$ cat src/rtl/tx_frame_fetch.sv
// Pulls length-prefixed frames of 16-bit words from the SRAM FIFO and streams them out as bytes.
// Optional build macro TX_FRAME_CRC16_EN appends a CRC-16/CCITT trailer after the payload.
module tx_frame_fetch #(
  parameter int MAX_LEN = 255,
  parameter int CNT_W   = 11
) (
  input  logic             clk,
  input  logic             reset_n,
  input  logic             enable,
  output logic             sram_read,
  input  logic             sram_hint,
  input  logic             sram_empty,
  input  logic [CNT_W-1:0] sram_count,
  input  logic [15:0]      sram_data,
  output logic [7:0]       tx_byte,
  output logic             tx_valid,
  input  logic             tx_ready,
  output logic             tx_sof,
  output logic             tx_eof,
  output logic [10:0]      frame_len,
  output logic             busy,
  output logic             frame_err,
  output logic [3:0]       fsm_state
);

  localparam logic [3:0] IDLE      = 4'd0;
  localparam logic [3:0] RD_HDR    = 4'd1;
  localparam logic [3:0] CHECK     = 4'd2;
  localparam logic [3:0] WAIT_BODY = 4'd3;
  localparam logic [3:0] RD_WORD   = 4'd4;
  localparam logic [3:0] EMIT_HI   = 4'd5;
  localparam logic [3:0] EMIT_LO   = 4'd6;
  localparam logic [3:0] DISCARD   = 4'd7;
  localparam logic [3:0] DONE      = 4'd8;
  localparam logic [3:0] CRC_HI    = 4'd9;
  localparam logic [3:0] CRC_LO    = 4'd10;

  localparam int CW = (CNT_W > 11) ? CNT_W : 11;

  logic [3:0]    state;
  logic [10:0]   len;
  logic [10:0]   wcnt;
  logic [10:0]   byte_idx;
  logic [7:0]    word_lo;
  logic [10:0]   last_idx;
  logic [CW-1:0] count_x;
  logic [CW-1:0] wcnt_x;
  logic [15:0]   crc;
  logic [15:0]   crc_upd;

`ifdef TX_FRAME_CRC16_EN
  localparam bit CRC_EN = 1'b1;

  function automatic logic [15:0] crc16_step(input logic [15:0] c, input logic [7:0] d);
    logic [15:0] r;
    r = c ^ {d, 8'h00};
    for (int i = 0; i < 8; i++) begin
      r = r[15] ? ((r << 1) ^ 16'h1021) : (r << 1);
    end
    return r;
  endfunction

  // The sof byte restarts the CRC from its init value instead of the stale register.
  assign crc_upd = crc16_step(tx_sof ? 16'hFFFF : crc, tx_byte);

  always_ff @(posedge clk or negedge reset_n) begin
    if (!reset_n) begin
      crc <= '0;
    end else if (tx_ready && (state == EMIT_HI || state == EMIT_LO)) begin
      crc <= crc_upd;
    end
  end
`else
  localparam bit CRC_EN = 1'b0;
  assign crc     = '0;
  assign crc_upd = '0;
`endif

  assign last_idx  = len - 11'd1;
  assign count_x   = CW'(sram_count);
  assign wcnt_x    = CW'(wcnt);
  assign busy      = (state != IDLE);
  assign fsm_state = state;

  // Handshakes: a word moves when sram_read && sram_hint in the same cycle (sram_read is held
  // until then, one request at a time); a byte moves when tx_valid && tx_ready, and
  // tx_byte/tx_sof/tx_eof stay frozen while tx_valid is high and tx_ready is low.
  always_ff @(posedge clk or negedge reset_n) begin
    if (!reset_n) begin
      state     <= IDLE;
      sram_read <= 1'b0;
      len       <= '0;
      wcnt      <= '0;
      byte_idx  <= '0;
      word_lo   <= '0;
      tx_valid  <= 1'b0;
      tx_byte   <= '0;
      tx_sof    <= 1'b0;
      tx_eof    <= 1'b0;
      frame_len <= '0;
      frame_err <= 1'b0;
    end else begin
      frame_err <= 1'b0;
      case (state)
        IDLE: begin
          if (enable && !sram_empty) state <= RD_HDR;
        end
        RD_HDR: begin
          if (!sram_read) begin
            sram_read <= 1'b1;
          end else if (sram_hint) begin
            sram_read <= 1'b0;
            len       <= sram_data[10:0];
            wcnt      <= 11'((12'(sram_data[10:0]) + 12'd1) >> 1);
            state     <= CHECK;
          end
        end
        CHECK: begin
          if (len == '0) begin
            frame_err <= 1'b1;
            state     <= IDLE;
          end else if (len > 11'(MAX_LEN)) begin
            frame_err <= 1'b1;
            state     <= DISCARD;
          end else begin
            frame_len <= len;
            byte_idx  <= '0;
            state     <= WAIT_BODY;
          end
        end
        WAIT_BODY: begin
          if (count_x >= wcnt_x) state <= RD_WORD;
        end
        RD_WORD: begin
          if (!sram_read) begin
            sram_read <= 1'b1;
          end else if (sram_hint) begin
            sram_read <= 1'b0;
            word_lo   <= sram_data[7:0];
            wcnt      <= wcnt - 11'd1;
            tx_valid  <= 1'b1;
            tx_byte   <= sram_data[15:8];
            tx_sof    <= (byte_idx == '0);
            tx_eof    <= !CRC_EN && (byte_idx == last_idx);
            state     <= EMIT_HI;
          end
        end
        EMIT_HI: begin
          if (tx_ready) begin
            byte_idx <= byte_idx + 11'd1;
            tx_sof   <= 1'b0;
            if (byte_idx == last_idx) begin
              tx_eof <= 1'b0;
              if (CRC_EN) begin
                tx_byte <= crc_upd[15:8];
                state   <= CRC_HI;
              end else begin
                tx_valid <= 1'b0;
                state    <= DONE;
              end
            end else begin
              tx_byte <= word_lo;
              tx_eof  <= !CRC_EN && (11'(byte_idx + 11'd1) == last_idx);
              state   <= EMIT_LO;
            end
          end
        end
        EMIT_LO: begin
          if (tx_ready) begin
            byte_idx <= byte_idx + 11'd1;
            tx_sof   <= 1'b0;
            tx_eof   <= 1'b0;
            if (wcnt != '0) begin
              tx_valid <= 1'b0;
              state    <= RD_WORD;
            end else if (CRC_EN) begin
              tx_byte <= crc_upd[15:8];
              state   <= CRC_HI;
            end else begin
              tx_valid <= 1'b0;
              state    <= DONE;
            end
          end
        end
        CRC_HI: begin
          if (tx_ready) begin
            tx_byte <= crc[7:0];
            tx_eof  <= 1'b1;
            state   <= CRC_LO;
          end
        end
        CRC_LO: begin
          if (tx_ready) begin
            tx_valid <= 1'b0;
            tx_eof   <= 1'b0;
            state    <= DONE;
          end
        end
        DISCARD: begin
          if (wcnt == '0) begin
            state <= IDLE;
          end else if (!sram_read) begin
            if (count_x >= CW'(1)) sram_read <= 1'b1;
          end else if (sram_hint) begin
            sram_read <= 1'b0;
            wcnt      <= wcnt - 11'd1;
          end
        end
        DONE: begin
          state <= IDLE;
        end
        default: begin
          state <= IDLE;
        end
      endcase
    end
  end

endmodule

$ cat config.mk
export PLATFORM = asap7
export DESIGN_NAME = tx_frame_fetch
export DESIGN_NICKNAME = d
export VERILOG_FILES = /design/src/rtl/tx_frame_fetch.sv
export SDC_FILE = /design/constraint.sdc
export NUM_CORES = 1
export LEC_CHECK = 0
export ABC_AREA = 1
export BUFFER_PORTS_ARGS = -buffer_cell BUFx2_ASAP7_75t_R
export CORE_MARGIN = 1
export CORE_UTILIZATION = 60
export CORNER = BC
export CTS_CLUSTER_SIZE = 30
export DETAILED_ROUTE_END_ITERATION = 16
export GPL_TIMING_DRIVEN = 0
export HOLD_SLACK_MARGIN = 6.0
export MAX_ROUTING_LAYER = M5
export PLACE_DENSITY = 0.83
export RECOVER_POWER = 50
export SYNTH_ARGS = -nofsm -noshare
export SYNTH_HDL_FRONTEND = slang
export SYNTH_SLANG_ARGS = --single-unit
$ cat constraint.sdc
# times in ps, capacitances in fF
create_clock -name clk -period 295 [get_ports clk]
set_input_delay 0 -clock clk [delete_from_list [all_inputs] [get_ports clk]]
set_output_delay 0 -clock clk [all_outputs]
set_load 1 [all_outputs]
# == Yosys cells after proc, flatten, opt, wreduce, memory -nomap -nowiden ==
# Index checks and enable logic that the tools add are counted.
# Widths: inputs -> output; s select.
# op_classes
magnitude_cmp,3
n_reduce_logical,29
eq_ne,29
addsub,4
bitwise,2
mux,56
# op_table
cell,count
$mux 11,8
$mux 4,13
$mux 8,5
$pmux 4 s10,1
$logic_not 11->1,3
$pmux 11 s3,1
$ne 2x2->1 const B,16
$pmux 8 s3,1
$eq 11x11->1,2
$pmux 11 s2,1
$sub 11x1->11 const B,2
$mux 1,20
$reduce_and 6->1,3
$eq 4x3->1 const B,4
$add 11x1->12 const B,1
$reduce_and 4->1,3
$add 11x1->11 const B,1
$ge 11x1->1 const B,1
$ge 11x11->1,1
$gt 11x8->1 const B,1
$reduce_and 11->1,1
$reduce_bool 11->1,1
$reduce_and 3->1,3
$reduce_bool 3->1,3
16 further kinds,27
# word_totals
inputBits,33
regBits,69
output_inout_bits,29

# == Longest topological paths before layout ==
# Gate-level depths: netlist of the first run.
# logic_depth
depth_word,5
mapped_depth,14
depth_no_buf,12

# == Least setup slack after synthesis of the first run ==
# OpenSTA, ideal clock, no wires.
# synth_path
kind,reg-to-reg
from,"register state[3], in the netlist fsm_state[3]"
to,register tx_byte[0]
stages_incl_launch_ff,13
synth_period_minus_slack_ps,264.3
slack_ps,30.7
t_arrival_ps,249.2
n_path_buf,1
path_cell_list,DFFASRHQNx1 -> INVx4 -> NOR2x1 -> NAND2x1 -> INVx2 -> NOR2x2 -> OA21x2 -> INVx2 -> AO21x1 -> BUFx6f -> AOI21x1 -> NAND2x1 -> NAND2x1
# synth_between
elab_chain_cells,3
# synth_lines
item,line,text
from (decl),40,logic [3:0] state;
from (signal assigned),90,state <= IDLE;
from (signal assigned),106,if (enable && !sram_empty) state <= RD_HDR;
from (signal assigned),115,state <= CHECK;
$eq 4x3->1 / $eq 4x4->1 (equally long branches),104,case (state)
$ne 2x2->1 (no line) / $reduce_bool 3->1 (equally long branches),n/a,
$reduce_and 6->1 (no line),n/a,
to (signal assigned),142,tx_byte <= sram_data[15:8];
to (signal assigned),155,tx_byte <= crc_upd[15:8];
to (signal assigned),162,tx_byte <= word_lo;
to (decl),15,"output logic [7:0] tx_byte,"
# Several ways; a longest one is shown, not always the timed one.
# A chain may end at the register's enable or synchronous reset.

# == Worst setup path in the final report of the first run ==
# layout_path
from,"register state[3], in the netlist fsm_state[3]"
to,register tx_byte[7]
# Same word-level chain as after synthesis.

==> impl_metrics.tcl, run 1 <==
set metrics [dict create \
    vias 5829 \
    yosysUniqueCellTypes 36 \
    port_buffers 61 \
    nFillCells 593 \
    grt.overflow.total 0 \
    layout_commonest_cell "BUFx2" \
    final_cell_mix "BUFx2, INVx1, NAND2x1" \
    rows 41 \
    slew_viol_final 0 \
    ys_seq_elements 69 \
    synth_area_leaders "DFFASRHQNx1, NAND2x1, NOR2x1" \
    yosys_warnings 1 \
    area_growth_pct 22.0 \
    synth_top_cell_area_share 0.347 \
    busiest_layer "M2" \
    critPathLaunchType "register" \
    netlist_area_um2 75.4 \
    cts_buffer_depth 2 \
    htree_levels 3 \
    ant_nets 0 \
    drc 0 \
    cts_sinks 69 \
    fin_cells 886 \
    post-route-min-period_ps 282 \
    root_buffer "BUFx4" \
    fin_setup_tns_ps 0 \
    irDropWorstVdd_v 0.0136 \
    first_pass_iters 4 \
    grt_use_total 0.148 \
    grt.m3_usage 0.241 \
    finalHoldViolCount 4 \
    cts_made_buffers 9 \
    stdcell_area_um2 92.0 \
    skew_ps 3.69 \
    synth.avg_cell_area_um2 0.127 \
    nets 832 \
    leakage_nw 47.5 \
    drt-vias-per-instance 6.58 \
    grt_start_max_net_pins 70 \
    power_density_nw_per_um2 26500 \
    die_y_um 13.2 \
    worst_slew_pin_slew_ps 246 \
    fmax_ghz 3.54 \
    synth-main-ff-cell "DFFASRHQNx1" \
    grt_pass1_vias 5531 \
    clkTransAtPathRegs_ps 19 \
    synthesis.instances 593 \
    use_m2 0.251 \
    setup-violations-final 0 \
    first_iter_violations 108 \
    cp.arrival_ps 317 \
    dp_hpwl_um 1180 \
    start_util 0.610 \
    cts_tree "built" \
    grt_setup_unrepaired "false" \
    die_area_um2 175 \
    hold_class "in2async" \
    synthArstFlopShare 1.00 \
    fin_hold_ws_ps -0.590 \
    core_area_um2 124 \
    cp_max_fo 10 \
    io_pins 62 \
    wl_um 1580 \
    place_congestion 0.664 \
    worstSetupPathType "reg2reg" \
    placed_cell_area_um2 85.2 \
    clk_latency_ps 48 \
    critPathCaptureType "register" \
    grt_pass1_wl_um 2580 \
    diodes 0 \
    relSlewSlack 0.231 \
    drive_gt1_frac 0.307 \
    required_ps 329 \
    cap_viol_max_count 0 \
    ys_seq_area_frac 0.347 \
    dp.cells 804 \
    m4_usage 0.0231 \
    fin_crit_sh 0.957 \
    dieWidth_um 13.2 \
    failed_checks "hold timing" \
    wl_per_cell_um 1.78 \
    status "complete, but fails checks" \
    yosys.area.top_type "DFFASRHQNx1" \
]
==> path summary, 6_finish.rpt <==
| check | slack [ps] | startpoint | endpoint | depth (start not counted) |
|---|---|---|---|---|
| min in group clk | 7 | tx_ready | tx_eof$_DFFE_PN0P_ | 7 |
| hold reg to reg | 38 | tx_valid$_DFFE_PN0P_ | tx_valid$_DFFE_PN0P_ | 1 |
| setup reg to reg | 13 | fsm_state[3]$_DFFE_PN0P_ | tx_byte[7]$_DFFE_PN0P_ | 13 |
| hold / removal | -0.6 | reset_n | frame_len[10]$_DFFE_PN0P_ | 2 |
| setup / recovery | 13 | fsm_state[3]$_DFFE_PN0P_ | tx_byte[7]$_DFFE_PN0P_ | 13 |
| max in group asynchronous | 237 | reset_n | tx_eof$_DFFE_PN0P_ | 2 |
==> area by class of cell <==
cell class,instances,area (um^2),area share
multi-input cells,407,43.1,0.469
flip-flops and latches,69,26.2,0.284
repair buffers,127,9.39,0.102
inverters,97,4.42,0.0480
tie cells,69,3.02,0.0328
well taps,82,2.39,0.0260
plain buffers,19,1.74,0.0189
clock buffers,10,0.991,0.0108
clock inverters,6,0.758,0.00824
==> critical path, cell delays in order (launching register included) <==
cell and delay (ps):
DFFASRHQNx1 59, INVx4 13, NOR2x1 18, NAND2x2 21, INVx2 17, NOR2x2 18, OA21x2 24, INVx2 7
AO21x1 18, BUFx6f 17, AOI21x1 16, BUFx6f 18, NAND2x1 9, NAND2x1 8
==> cell families (layout without fill, tap and decap cells) <==
logic type               count (synthesis)  count (layout)  synth area share
XOR/XNOR                                34              34            0.0725
flip-flops                              69              69             0.347
AO/OA/AOI/OAI                          146             146             0.214
buffers and inverters                  116             259            0.0816
other                                    1              69          0.000580
adder cells (fa/ha/maj)                  1               1           0.00174
AND/OR/NAND/NOR                        226             226             0.283
==> flip-flops by register name, indices dropped and copies added, names as in the netlist <==
name and flops:
byte_idx 11, frame_len 11, len 11, wcnt 11, tx_byte 8, word_lo 8, fsm_state 4, frame_err 1
sram_read 1, tx_eof 1, tx_sof 1, tx_valid 1
==> through the flow <==
step	setup WS [ps]	utilization	total power (W)
finish	12.7	0.743	0.00244
global placement	7.15	0.689	0.00211
detailed placement	2.03	0.689	0.00213
CTS	0.483	0.739	0.00240
global route	5.18	0.743	0.00253
floorplan	30.7	-	0.00191
==> where the power goes <==
part	internal, W	total (W)	switching (W)
combinational	0.000691	0.00157	0.000876
clock	0.0000911	0.000237	0.000146
sequential	0.000521	0.000633	0.000112
total	0.00130	0.00244	0.00113
==> synth_stat cells (all sizes together), types with 2 or more instances <==
cell type	number
INV	97
NAND2	86
NOR2	72
DFFASRHQN	69
AO21	37
OAI21	33
XOR2	31
AND3	30
AOI21	29
BUF	19
OA21	18
AND2	17
AO22	12
AO32	10
NAND3	6
NOR3	6
AND4	3
AOI211	3
OR4	3
XNOR2	3
AND5	2
OAI22	2
==> routing by layer <==
| metal | up-vias | routed length, um |
|---|---|---|
| M6 | 0 | 0 |
| M3 | 430 | 826 |
| M1 | 2253 | - |
| M4 | 57 | 149 |
| M2 | 3089 | 551 |
| M5 | 0 | 54 |
| M7 | - | 0 |
==> repair_timing <==
item | in CTS | in global routing
hold buffers | 61 | 0
setup buffers | 0 | 5
endpoints found under the setup margin | 0 | 10
resized for setup | 0 | 1
hold endpoints to repair | 80 | 0
(Power assumes the default switching activity.)
==> inputs of run 2 (changes only) <==
- CTS_CLUSTER_SIZE: 30 -> 10
- REMOVE_ABC_BUFFERS: default -> 1
==> run 2 against run 1 <==
Net effect: the run now ends clean; core utilization fell by 0.58 points; non-clock buffer count fell by 10; sequential power grew 4.6%; worst hold slack better by 10 ps; clock-buffer cell count unchanged.
==> impl_metrics.tcl, run 2 (same netlist as run 1, synthesis figures left out) <==
set metrics [dict create \
    rows 41 \
    critPathLaunchType "register" \
    place_congestion 0.626 \
    skew_ps 3.05 \
    p_clk_frac 0.106 \
    wl_m3_um 789 \
    grt_setup_unrepaired "false" \
    startpoint "fsm_state[3]$_DFFE_PN0P_" \
    critPathMaxStageDelay_ps 60 \
    drc 0 \
    die_area_um2 175 \
    hold_class "in2reg" \
    relSlewSlack 0.217 \
    clkTransAtPathRegs_ps 19 \
    grt.overflow.total 0 \
    irDropWorstVdd_v 0.0128 \
    swShare 0.465 \
    utilization 0.738 \
    core_area_um2 124 \
    first_iter_violations 110 \
    dp_hpwl_um 1140 \
    drt-vias-per-instance 6.47 \
    dieWidth_um 13.2 \
    cts_made_buffers 9 \
    cp_max_fo 13 \
    fin_crit_sh 0.971 \
    cap_viol_max_count 0 \
    worst_slew_pin_slew_ps 250 \
    vias 5668 \
    io_pins 62 \
    fmax_ghz 3.49 \
    port_buffers 61 \
    power_switching_w 0.00112 \
    r2r_slack_ps 9 \
    start_util 0.610 \
    fin_cells 876 \
    grt_use_total 0.143 \
    critPathCaptureType "register" \
    path_cells "INVx4 -> NOR2x2 -> NAND2x2 -> INVx2 -> NOR2x2 -> OA21x2 -> INVx2 -> AO21x2 -> AOI21x1 -> BUFx6f -> NAND2x1 -> NAND2x1" \
    worstSetupPathType "reg2reg" \
    pwr-share-comb 0.620 \
    crit_buf_inv 4 \
    drive_gt1_frac 0.305 \
    die_y_um 13.2 \
    cp.arrival_ps 323 \
    power_frac_seq 0.275 \
    finalHoldViolCount 0 \
    post-route-min-period_ps 286 \
    power.total_w 0.00241 \
    htree_levels 3 \
    root_buffer "BUFx4" \
    layout_commonest_cell "BUFx2" \
    leakage_nw 47.1 \
    nFillCells 613 \
    dp.cells 786 \
    grt_pass1_wl_um 2530 \
    grt_pass1_vias 5410 \
    setup-violations-final 0 \
    final_cell_mix "BUFx2, INVx1, NAND2x1" \
    diodes 0 \
    clk_latency_ps 48 \
    wl_per_cell_um 1.71 \
    status "finished, final reports clean" \
    m2_length_um 539 \
    cts_tree "built" \
    nets 822 \
    r2r_start "fsm_state[3]$_DFFE_PN0P_" \
    cts_sinks 69 \
    required_ps 332 \
    area_growth_pct 21.0 \
    intPower_w 0.00129 \
    crit_family "simple AND/OR/NAND/NOR gates" \
    ant_nets 0 \
    power_density_nw_per_um2 26400 \
    first_pass_iters 4 \
    cp_slowest_cell "DFFASRHQNx1" \
    cts_buffer_depth 2 \
    grt_start_max_net_pins 70 \
    wl_um 1490 \
    min_from "sram_data[6]" \
    slew_viol_final 0 \
    wl_m4_um 116 \
]
run 2: changes by cell type in the layout (fill, tap and decap cells not counted), sizes merged:
| cell | before | now |
|---|---|---|
| BUF | 156 | 146 |
| INV | 102 | 103 |
| CKINVDC | 1 | 0 |
run 2: power by group through the flow:
stage / logic (W) / registers (W) / clock network [W]
final: 0.00149 / 0.000662 / 0.000254
after detailed placement: 0.00140 / 0.000684 / 0
after global routing: 0.00156 / 0.000672 / 0.000266
after CTS: 0.00148 / 0.000666 / 0.000256
after floorplan: 0.00119 / 0.000665 / 0
after global placement: 0.00137 / 0.000682 / 0
run 2: final timing paths:
kind	cells after the start	to
max	12	tx_byte[0]$_DFFE_PN0P_
min	6	len[6]$_DFFE_PN0P_
max reg2reg	12	tx_byte[0]$_DFFE_PN0P_
min reg2reg	1	tx_valid$_DFFE_PN0P_
max in group asynchronous	3	wcnt[2]$_DFFE_PN0P_
min in group asynchronous	3	frame_len[9]$_DFFE_PN0P_
run 2: worst register-to-register path, stage delays in order, from the launching register on:
cell and delay [ps]:
DFFASRHQNx1 60, INVx4 15, NOR2x2 21, NAND2x2 22, INVx2 17, NOR2x2 18
OA21x2 24, INVx2 7, AO21x2 33, AOI21x1 18, BUFx6f 18, NAND2x1 12
NAND2x1 9
run 2: what timing repair did:
action,in CTS,in global routing
hold buffers,67,1
pin swaps,1,1
hold endpoints to repair,86,2
resized for setup,5,1
endpoints found under the setup margin,17,10
setup buffers,5,1
run 2: metrics by stage:
stage | cell area, um^2 | hold WS, ps | setup TNS (ps) | setup slack [ps]
after CTS | 91.1 | 7.74 | 0 | 6.03
after global routing | 91.3 | 7.51 | 0 | 0.500
final | 91.3 | 9.74 | 0 | 8.54
after floorplan | 76.7 | -16.9 | -122 | -11.5
after global placement | 83.5 | 22.0 | -730 | -46.9
after detailed placement | 83.8 | 22.0 | -618 | -45.9
run 2: final cells by class:
cell class              count  area (um^2)  share of cell area
multi-input cells         407         43.3               0.474
clock buffers              10         1.15              0.0126
inverters                  97         4.43              0.0486
flip-flops and latches     69         26.2               0.287
tie cells                  69         3.02              0.0331
clock inverters             6        0.539             0.00591
repair buffers            136         10.3               0.113
well taps                  82         2.39              0.0262
run 2: per-layer routing:
metal,share of wire,vias up,GRT usage
M4,0.078,50,0.0210
M3,0.53,338,0.234
M2,0.36,3048,0.244
M5,0.031,0,0.0368
M6,0,0,-
M7,0,-,-
M1,-,2232,-
==> inputs of run 3 (changes only) <==
- RECOVER_POWER: 50 -> 100
==> run 3 against run 2 <==
Net effect: via count is 0.19% lower; critical path depth stayed put; clock skew hardly changed; maximum frequency is 0.19% lower; global-route usage stayed put; clock power hardly changed.
==> impl_metrics.tcl, run 3 (same netlist as run 1, synthesis figures left out) <==
set metrics [dict create \
    grt_pass1_wl_um 2530 \
    fmax_ghz 3.48 \
    hold_depth 6 \
    cp_max_fo 13 \
    grt_start_max_net_pins 70 \
    finalHoldViolCount 0 \
    clk_latency_ps 48 \
    holdPathEnd "tx_byte[2]$_DFFE_PN0P_" \
    io_pins 62 \
    cts_sinks 69 \
    final_cell_mix "BUFx2, INVx1, NAND2x1" \
    root_buffer "BUFx4" \
    r2r_cells 12 \
    critPathLaunchType "register" \
    slew_viol_final 0 \
    place_congestion 0.626 \
    cts_buffer_depth 2 \
    nets 822 \
    seq_area_um2 26.2 \
    critPathMaxStageDelay_ps 60 \
    ant_nets 0 \
    rows 41 \
    first_iter_violations 111 \
    r2r_slack_ps 8 \
    post-route-min-period_ps 287 \
    place_ws_ps -45.9 \
    stdcell_area_um2 91.2 \
    core_area_um2 124 \
    intPower_w 0.00129 \
    crit_family "simple AND/OR/NAND/NOR gates" \
    clkTransAtPathRegs_ps 19 \
    grt_pass1_vias 5410 \
    m2_length_um 540 \
    wl_um 1490 \
    power_density_nw_per_um2 26400 \
    dp_hpwl_um 1140 \
    crit_buf_inv 4 \
    cts_made_buffers 9 \
    cp.arrival_ps 324 \
    placed_cell_area_um2 83.8 \
    swShare 0.465 \
    status "finished, final reports clean" \
    nFillCells 613 \
    drive_gt1_frac 0.305 \
    fin_ws_ps 8.01 \
    multi_input_area_um2 43.3 \
    r2r-end "tx_byte[0]$_DFFE_PN0P_" \
    setup-violations-final 0 \
    worst_slew_pin_slew_ps 251 \
    cts_tree "built" \
    relSlewSlack 0.217 \
    p_clk_frac 0.105 \
    port_buffers 61 \
    skew_ps 3.05 \
    layout_commonest_cell "BUFx2" \
    r2r_start "fsm_state[3]$_DFFE_PN0P_" \
    wl_per_cell_um 1.70 \
    path_cells "INVx4 -> NOR2x2 -> NAND2x2 -> INVx2 -> NOR2x2 -> OA21x2 -> INVx2 -> AO21x2 -> AOI21x1 -> BUFx6f -> NAND2x1 -> NAND2x1" \
    hold_class "in2reg" \
    cap_viol_max_count 0 \
    fin_setup_tns_ps 0 \
    grt_setup_unrepaired "false" \
    fin_hold_ws_ps 9.36 \
    area_growth_pct 20.9 \
    required_ps 332 \
    drt-vias-per-instance 6.46 \
    die_y_um 13.2 \
    leakage_nw 46.9 \
    fin_crit_sh 0.973 \
    start_util 0.610 \
    critPathCaptureType "register" \
    power_frac_seq 0.275 \
    irDropWorstVdd_v 0.0128 \
    wl_m3_um 789 \
    wl_m4_um 113 \
    drc 0 \
    htree_levels 3 \
    dieWidth_um 13.2 \
    pwr-share-comb 0.619 \
    grt_use_total 0.143 \
    first_pass_iters 3 \
    vias 5657 \
    grt.overflow.total 0 \
    power_switching_w 0.00112 \
    die_area_um2 175 \
    diodes 0 \
    min_from "sram_data[10]" \
    utilization 0.737 \
    cp_slowest_cell "DFFASRHQNx1" \
    worstSetupPathType "reg2reg" \
]
[run 3: metal layers]
layer | vias up | part of all wire | GRT usage
M3 | 333 | 0.53 | 0.234
M6 | 0 | 0 | -
M5 | 0 | 0.032 | 0.0368
M1 | 2232 | - | -
M7 | - | 0 | -
M4 | 49 | 0.076 | 0.0210
M2 | 3043 | 0.36 | 0.244
[run 3: layout make-up]
class                           count  share of cell area
Multi-Input combinational cell    407               0.475
Sequential cell                    69               0.287
Timing Repair Buffer              136               0.112
Inverter                           97              0.0486
Tie cell                           69              0.0331
Tap cell                           82              0.0262
Clock buffer                       10              0.0126
Clock inverter                      6             0.00592
[run 3: timing repair]
item,CTS,global route
pin swaps,1,1
resized for setup,5,1
hold buffers,67,1
endpoints found under the setup margin,17,10
gates cloned,0,0
setup buffers,5,1
hold endpoints to repair,86,2
[run 3: power groups by stage]
stage | clock network, W | registers (W) | logic (W)
2_1_floorplan | 0 | 0.000665 | 0.00119
3_3_place_gp | 0 | 0.000682 | 0.00137
3_5_place_dp | 0 | 0.000684 | 0.00140
4_1_cts | 0.000256 | 0.000666 | 0.00148
5_1_grt | 0.000266 | 0.000672 | 0.00155
6_report | 0.000254 | 0.000662 | 0.00149
[run 3: worst max path at each step]
stage	startpoint	to	slack, ps	cells after the start
2_1_floorplan	fsm_state[3]$_DFFE_PN0P_	wcnt[5]$_DFFE_PN0P_	-11	9
3_3_place_gp	fsm_state[3]$_DFFE_PN0P_	wcnt[5]$_DFFE_PN0P_	-47	9
3_5_place_dp	fsm_state[3]$_DFFE_PN0P_	wcnt[7]$_DFFE_PN0P_	-46	9
4_1_cts	fsm_state[0]$_DFFE_PN0P_	tx_byte[0]$_DFFE_PN0P_	6	11
5_1_grt	fsm_state[3]$_DFFE_PN0P_	tx_byte[5]$_DFFE_PN0P_	0.5	12
6_report	fsm_state[3]$_DFFE_PN0P_	tx_byte[0]$_DFFE_PN0P_	8	12
[run 3: through the flow]
step | total power, W | instances
finish | 0.00240 | 876
floorplan | 0.00186 | 642
CTS | 0.00240 | 874
global placement | 0.00205 | 785
detailed placement | 0.00208 | 786
global route | 0.00249 | 876
[run 3: worst register-to-register path, stage delays in order (launching register included)]
cell	delay (ps)
DFFASRHQNx1	60
INVx4	15
NOR2x2	21
NAND2x2	22
INVx2	17
NOR2x2	18
OA21x2	24
INVx2	7
AO21x2	33
AOI21x1	18
BUFx6f	18
NAND2x1	12
NAND2x1	9
